<file path="config.mk">
export PLATFORM = asap7
export DESIGN_NAME = capture_sequencer
export DESIGN_NICKNAME = d
export VERILOG_FILES = /design/src/rtl/capture_seq_pkg.sv /design/src/rtl/seg_timer.sv /design/src/rtl/capture_sequencer.sv
export SDC_FILE = /design/constraint.sdc
export NUM_CORES = 1
export LEC_CHECK = 0
export ABC_AREA = 1
export BUFFER_PORTS_ARGS = -buffer_cell BUFx2_ASAP7_75t_R
export CORE_MARGIN = 3
export CORE_UTILIZATION = 30
export CORNER = TC
export CTS_CLUSTER_SIZE = 24
export DETAILED_ROUTE_END_ITERATION = 8
export GPL_ROUTABILITY_DRIVEN = 0
export PLACE_DENSITY = 0.55
export SYNTH_ARGS = -nofsm -noshare
export SYNTH_HDL_FRONTEND = slang
export SYNTH_HIERARCHICAL = 1
export SYNTH_MINIMUM_KEEP_SIZE = 0
export SYNTH_SLANG_ARGS = --single-unit
</file>
<file path="constraint.sdc">
# times in ps, capacitances in fF
create_clock -name adc_clk -period 600 [get_ports adc_clk]
set_input_delay 30 -clock adc_clk [delete_from_list [all_inputs] [get_ports adc_clk]]
set_output_delay 30 -clock adc_clk [all_outputs]
set_load 1 [all_outputs]
</file>
<file path="src/rtl/capture_seq_pkg.sv">
// Shared types and default widths for the multi-segment ADC capture sequencer.
package capture_seq_pkg;

   localparam int SEG_W_DEF  = 16;
   localparam int SAMP_W_DEF = 20;

   typedef enum logic [2:0] {
      ST_IDLE,
      ST_ARMING,
      ST_WAIT_GO,
      ST_CAPTURE,
      ST_GAP,
      ST_DONE
   } state_t;

endpackage

</file>
<file path="src/rtl/seg_timer.sv">
// Saturating up-counter cleared to zero on demand; tc flags count >= terminal.
module seg_timer #(
   parameter int W = 20
) (
   input  logic         adc_clk,
   input  logic         reset_n,
   input  logic         clear,
   input  logic         enable,
   input  logic [W-1:0] terminal,
   output logic         tc
);

   logic [W-1:0] count;

   always_ff @(posedge adc_clk) begin
      if (!reset_n) begin
         count <= '0;
      end else if (clear) begin
         count <= '0;
      end else if (enable && (count != '1)) begin
         count <= count + 1'b1;
      end
   end

   assign tc = (count >= terminal);

endmodule

</file>
<file path="src/rtl/capture_sequencer.sv">
// Multi-segment capture sequencer: arms the trigger unit, gates FIFO writes per
// segment, and reports capture_done after the last segment or on abort.
//
// state      | meaning
// -----------+-----------------------------------------------------------
// ST_IDLE    | waiting for start_i; config latched on acceptance
// ST_ARMING  | trig_arm_o high, waiting for trig_arm_ack_i
// ST_WAIT_GO | armed_and_ready, waiting for trig_capture_go_i
// ST_CAPTURE | writing samples for the current segment
// ST_GAP     | auto mode: waiting for the period timer to start next segment
// ST_DONE    | one-cycle capture_done / done_o pulse
module capture_sequencer
   import capture_seq_pkg::*;
#(
   parameter int SEG_W  = SEG_W_DEF,
   parameter int SAMP_W = SAMP_W_DEF
) (
   input  logic              adc_clk,
   input  logic              reset_n,
   input  logic              start_i,
   input  logic              abort_i,
   input  logic [SEG_W-1:0]  num_segments_i,
   input  logic [SAMP_W-1:0] segment_samples_i,
   input  logic [SAMP_W-1:0] segment_cycles_i,
   input  logic              auto_segment_i,
   input  logic              fifo_full_i,
   input  logic              trig_arm_ack_i,
   input  logic              trig_capture_go_i,
   output logic              trig_arm_o,
   output logic              trig_armed_and_ready_o,
   output logic              trig_capture_done_o,
   output logic              sample_valid_o,
   output logic [SEG_W-1:0]  segment_count_o,
   output logic              busy_o,
   output logic              done_o,
   output logic              overflow_o
);

   localparam logic [SEG_W-1:0]  SEG_ONE  = 1;
   localparam logic [SAMP_W-1:0] SAMP_ONE = 1;

   state_t            state, state_nx;
   logic [SEG_W-1:0]  segs_r;
   logic [SAMP_W-1:0] samples_r;
   logic [SAMP_W-1:0] cycles_r;
   logic              auto_r;
   logic [SEG_W-1:0]  seg_count_r;
   logic              overflow_r;

   logic              seg_start;
   logic              samp_tc;
   logic              per_tc;
   logic              last_seg;
   logic              seg_end;
   logic [SAMP_W-1:0] period_term;

   // Period timer runs from segment start, so a period not longer than the
   // segment collapses GAP to a single cycle.
   assign period_term = (cycles_r == '0) ? '0 : (cycles_r - SAMP_ONE);
   assign last_seg    = (seg_count_r == (segs_r - SEG_ONE));
   assign seg_end     = (state == ST_CAPTURE) && samp_tc;

   seg_timer #(.W(SAMP_W)) u_samp_timer (
      .adc_clk  (adc_clk),
      .reset_n  (reset_n),
      .clear    (state != ST_CAPTURE),
      .enable   (state == ST_CAPTURE),
      .terminal (samples_r - SAMP_ONE),
      .tc       (samp_tc)
   );

   seg_timer #(.W(SAMP_W)) u_period_timer (
      .adc_clk  (adc_clk),
      .reset_n  (reset_n),
      .clear    (seg_start),
      .enable   ((state == ST_CAPTURE) || (state == ST_GAP)),
      .terminal (period_term),
      .tc       (per_tc)
   );

   always_ff @(posedge adc_clk) begin
      if (!reset_n) begin
         state       <= ST_IDLE;
         segs_r      <= '0;
         samples_r   <= '0;
         cycles_r    <= '0;
         auto_r      <= 1'b0;
         seg_count_r <= '0;
         overflow_r  <= 1'b0;
      end else begin
         state <= state_nx;
         if ((state == ST_IDLE) && start_i) begin
            segs_r      <= (num_segments_i == '0) ? SEG_ONE : num_segments_i;
            samples_r   <= (segment_samples_i == '0) ? SAMP_ONE : segment_samples_i;
            cycles_r    <= segment_cycles_i;
            auto_r      <= auto_segment_i;
            seg_count_r <= '0;
            overflow_r  <= 1'b0;
         end else begin
            if (seg_end && !abort_i && (seg_count_r != '1)) begin
               seg_count_r <= seg_count_r + SEG_ONE;
            end
            if ((state == ST_CAPTURE) && fifo_full_i) begin
               overflow_r <= 1'b1;
            end
         end
      end
   end

   always_comb begin
      state_nx  = state;
      seg_start = 1'b0;
      case (state)
         ST_IDLE:    if (start_i) state_nx = ST_ARMING;
         ST_ARMING:  if (trig_arm_ack_i) state_nx = ST_WAIT_GO;
         ST_WAIT_GO: begin
            if (trig_capture_go_i) begin
               state_nx  = ST_CAPTURE;
               seg_start = 1'b1;
            end
         end
         ST_CAPTURE: begin
            if (samp_tc) begin
               if (last_seg)    state_nx = ST_DONE;
               else if (auto_r) state_nx = ST_GAP;
               else             state_nx = ST_WAIT_GO;
            end
         end
         ST_GAP: begin
            if (per_tc) begin
               state_nx  = ST_CAPTURE;
               seg_start = 1'b1;
            end
         end
         ST_DONE:    state_nx = ST_IDLE;
         default:    state_nx = ST_IDLE;
      endcase
      if (abort_i && (state != ST_IDLE) && (state != ST_DONE)) begin
         state_nx  = ST_DONE;
         seg_start = 1'b0;
      end
   end

   assign trig_arm_o             = (state == ST_ARMING) || (state == ST_WAIT_GO) ||
                                   (state == ST_CAPTURE) || (state == ST_GAP);
   assign trig_armed_and_ready_o = (state == ST_WAIT_GO);
   assign trig_capture_done_o    = (state == ST_DONE);
   assign done_o                 = (state == ST_DONE);
   assign busy_o                 = (state != ST_IDLE);
   assign sample_valid_o         = (state == ST_CAPTURE) && !fifo_full_i;
   assign segment_count_o        = seg_count_r;
   assign overflow_o             = overflow_r;

endmodule

</file>
==> results.cfg <==
[worst_setup_path]
cp_cell_sequence = NAND3x1, NOR2x1, AND3x4, AND3x2, AND3x4, AND3x1, NAND2x1, XOR2x2, AND2x2, INVx1, NAND3x1, INVx1, AND2x2, AND2x2, OAI21x1, NAND2x1, AND3x1, OAI21x1, BUFx6f, NOR2x2, BUFx3, AOI21x1, AOI211x1
crit_slowest_cell = DFFHQNx1
cp_max_fo = 7
critical_path_class = reg2reg
critical-path-max-stage-delay_ps = 57
cp_data_required_time_ps = 665
cp-start-kind = flop
cpMostUsedCell = AND2x2
crit_arrival_ps = 637
worst_setup_path_end_kind = flop

[synth]
ys_warn_count = 34
synth.largest_area_cell = DFFHQNx1
synthXorXnorAreaFrac_pct = 9.94
synthSimpleGateAreaFrac_pct = 32.2
synth-compound-area-share_pct = 21.9
yosys-top-cells-area = DFFHQNx1 (26%), NAND2x1 (9.9%), NOR2x1 (7.4%)
synth.distinct_cells = 41
synth_fa_ha_area_share_pct = 1.22
synthTopCellsByCount = NAND2x1 (146), INVx1 (142), DFFHQNx1 (117), NOR2x1 (109), AOI21x1 (78)
ys_ff_latch = 117
synthFlopType = DFFHQNx1
ys_seq_area_share_pct = 26.4
synth_most_common_cell = NAND2x1
syn-cell-area_um2 = 129
synth.avg_cell_area_um2 = 0.122
yosys.area.top_type_share_pct = 26.4
synth_comb_area_leader = simple AND/OR/NAND/NOR gates
syn_nets = 1125
synthCells = 1061
async_flop_share_pct = 0

[sta]
max_freq_ghz = 1.75
max-slew-margin-rel_pct = 32.8
worst_slew_pin_slew_ps = 215
setup_viol = 0
hold_violations = 0
final_critical_path_setup_slack_ps = 27.8
fin_worst_skew_ps = 6.25
fin_crit_sh_pct = 95.4
final.setup.tns_ps = 0
post-route-min-period_ps = 572
rsz0062_at_grt = no
slew_violations = 0

[drt]
first_pass_iters = 3
ant_nets = 0
vias_per_cell = 6.28
drt_iter0_drc = 121
dr_wl_m4_um = 207
wl_per_cell_um = 1.92
drc = 0
wl_m2_um = 1140
routed_wl_um = 2800
vias = 9167
wl_m3_um = 1340

[place]
io_buffer_count = 86
placed_area_um2 = 140
pre_cts_ws_ps = 9.42
hpwl_um = 2210

[outcome]
status = finished, final reports clean

[power_and_ir_drop]
p_leak_nw = 138
power.density_nw_per_um2 = 9070
total_power_mw = 1.41
ir_worst_vdd_uv = 2270

[cts]
clock_latency_ps = 85
tritoncts = built
cts_inserted_buffers = 17
numClockSinks = 117
cts_buffer_depth = 2
cts.clk_slew.worst_paths_ps = 14
htree_levels = 4
cts_root_buffer = BUFx4
postCtsSetupRepairBufs = 0

[layout]
fin_area_um2 = 156
area_delta_synth_final_pct = 20.6
diodes = 0
fin_nets = 1362
layout-drive-gt1-share_pct = 42.2
fin_util_pct = 37.2

[global_route]
grt_max_degree = 44
grt_pass1_wl_um = 4410
grt_pass1_vias = 8894
grt_overflow = 0
grt_usage_pct = 4.81

[floorplanning]
die-area_um2 = 715
dieHeight_um = 26.7
die_width_um = 26.7
io_pins = 87
rows = 75
core_um2 = 419
start_util_pct = 30.8

[worst_hold_path]
hold_path_class = in2reg

[flow_run]
drv_cap = 0
==> critical path, delay by kind of cell (launching register included) <==
kind,cells,cell delay (ps)
flip-flops,1,57
buffers and inverters,4,71
XOR/XNOR,1,29
AO/OA/AOI/OAI,4,67
AND/OR/NAND/NOR,14,324
==> per-layer routing <==
metal / GRT usage, % / up-vias / part of all wire, %
M1: - / 3904 / -
M2: 10.4 / 4950 / 41
M7: 0 / - / 0
M3: 9.55 / 241 / 48
M5: 1.61 / 0 / 4.1
M4: 1.82 / 72 / 7.4
M6: 0 / 0 / 0
==> cells in the final DEF, fill, tap and decap left out, types with 3 or more instances in the layout <==
master | Yosys | layout
AND2x2 | 43 | 42
AND3x1 | 38 | 35
AO21x1 | 23 | 23
AO22x1 | 8 | 8
AOI211x1 | 9 | 9
AOI21x1 | 78 | 78
AOI221x1 | 3 | 3
BUFx10 | 0 | 22
BUFx2 | 25 | 215
BUFx3 | 4 | 37
BUFx6f | 6 | 5
DFFHQNx1 | 117 | 117
INVx1 | 142 | 140
INVx2 | 7 | 7
INVx3 | 1 | 6
MAJx2 | 12 | 12
NAND2x1 | 146 | 145
NAND2x2 | 10 | 11
NAND3x1 | 22 | 22
NAND3x2 | 3 | 3
NOR2x1 | 109 | 108
NOR2x2 | 7 | 8
NOR3x1 | 8 | 8
NOR3x2 | 4 | 4
OA211x2 | 36 | 36
OA21x2 | 40 | 40
OA22x2 | 4 | 4
OAI21x1 | 37 | 37
OAI22x1 | 4 | 4
OR2x2 | 6 | 6
OR3x1 | 9 | 9
OR4x1 | 7 | 7
XNOR2x2 | 22 | 22
XOR2x2 | 58 | 58
==> timing repair <==
action / 4_1_cts / 5_1_grt
hold endpoints to repair: 58 / 1
resized for setup: 0 / 2
hold buffers: 126 / 1
setup endpoints to repair: 0 / 11
==> metrics by stage <==
step | hold slack [ps] | std cells
after floorplan | 36.9 | 1061
after global placement | 57.4 | 1302
after detailed placement | 57.7 | 1302
after CTS | 0.309 | 1459
after global routing | 0.0384 | 1460
final | 4.42 | 1460
==> report_power, final <==
| group | internal, mW | leakage, nW | total [mW] | switching (mW) |
|---|---|---|---|---|
| combinational | 0.371 | 103 | 0.769 | 0.397 |
| sequential | 0.302 | 26.0 | 0.347 | 0.0449 |
| clock | 0.195 | 8.64 | 0.295 | 0.100 |
==> path summary, 6_finish.rpt <==
check | startpoint | cells past startpoint | slack, ps | to
setup / recovery | samples_r[1] | 23 | 28 | segment_count_o[13]
hold / removal | num_segments_i[2] | 4 | 4 | segs_r[2]
setup reg to reg | samples_r[1] | 23 | 28 | segment_count_o[13]
hold reg to reg | samples_r[19] | 1 | 57 | samples_r[19]
==> cell families (layout without fill, tap and decap cells) <==
kind of cell,count (synthesis),count (layout)
xor+xnor,80,80
buf+inv,190,439
fa+ha+maj,12,12
simple gates,419,419
compound gates,243,243
flops,117,117
==> flip-flops by register name, summed over array words and instances (netlist names) <==
name,flops
segment_count_o,16
u_period_timer/count,20
segs_r,16
u_samp_timer/count,20
overflow_o,1
auto_r,1
state,3
samples_r,20
cycles_r,20
==> cell type report <==
class,count,area [um2]
clock buffer,28,5.64
clock inverter,3,0.219
fill,2034,263
inverter,152,6.95
multi-input combinational,754,84.6
sequential,117,34.1
tap,150,4.37
timing repair buffer,256,19.7
(Power assumes the default switching activity.)
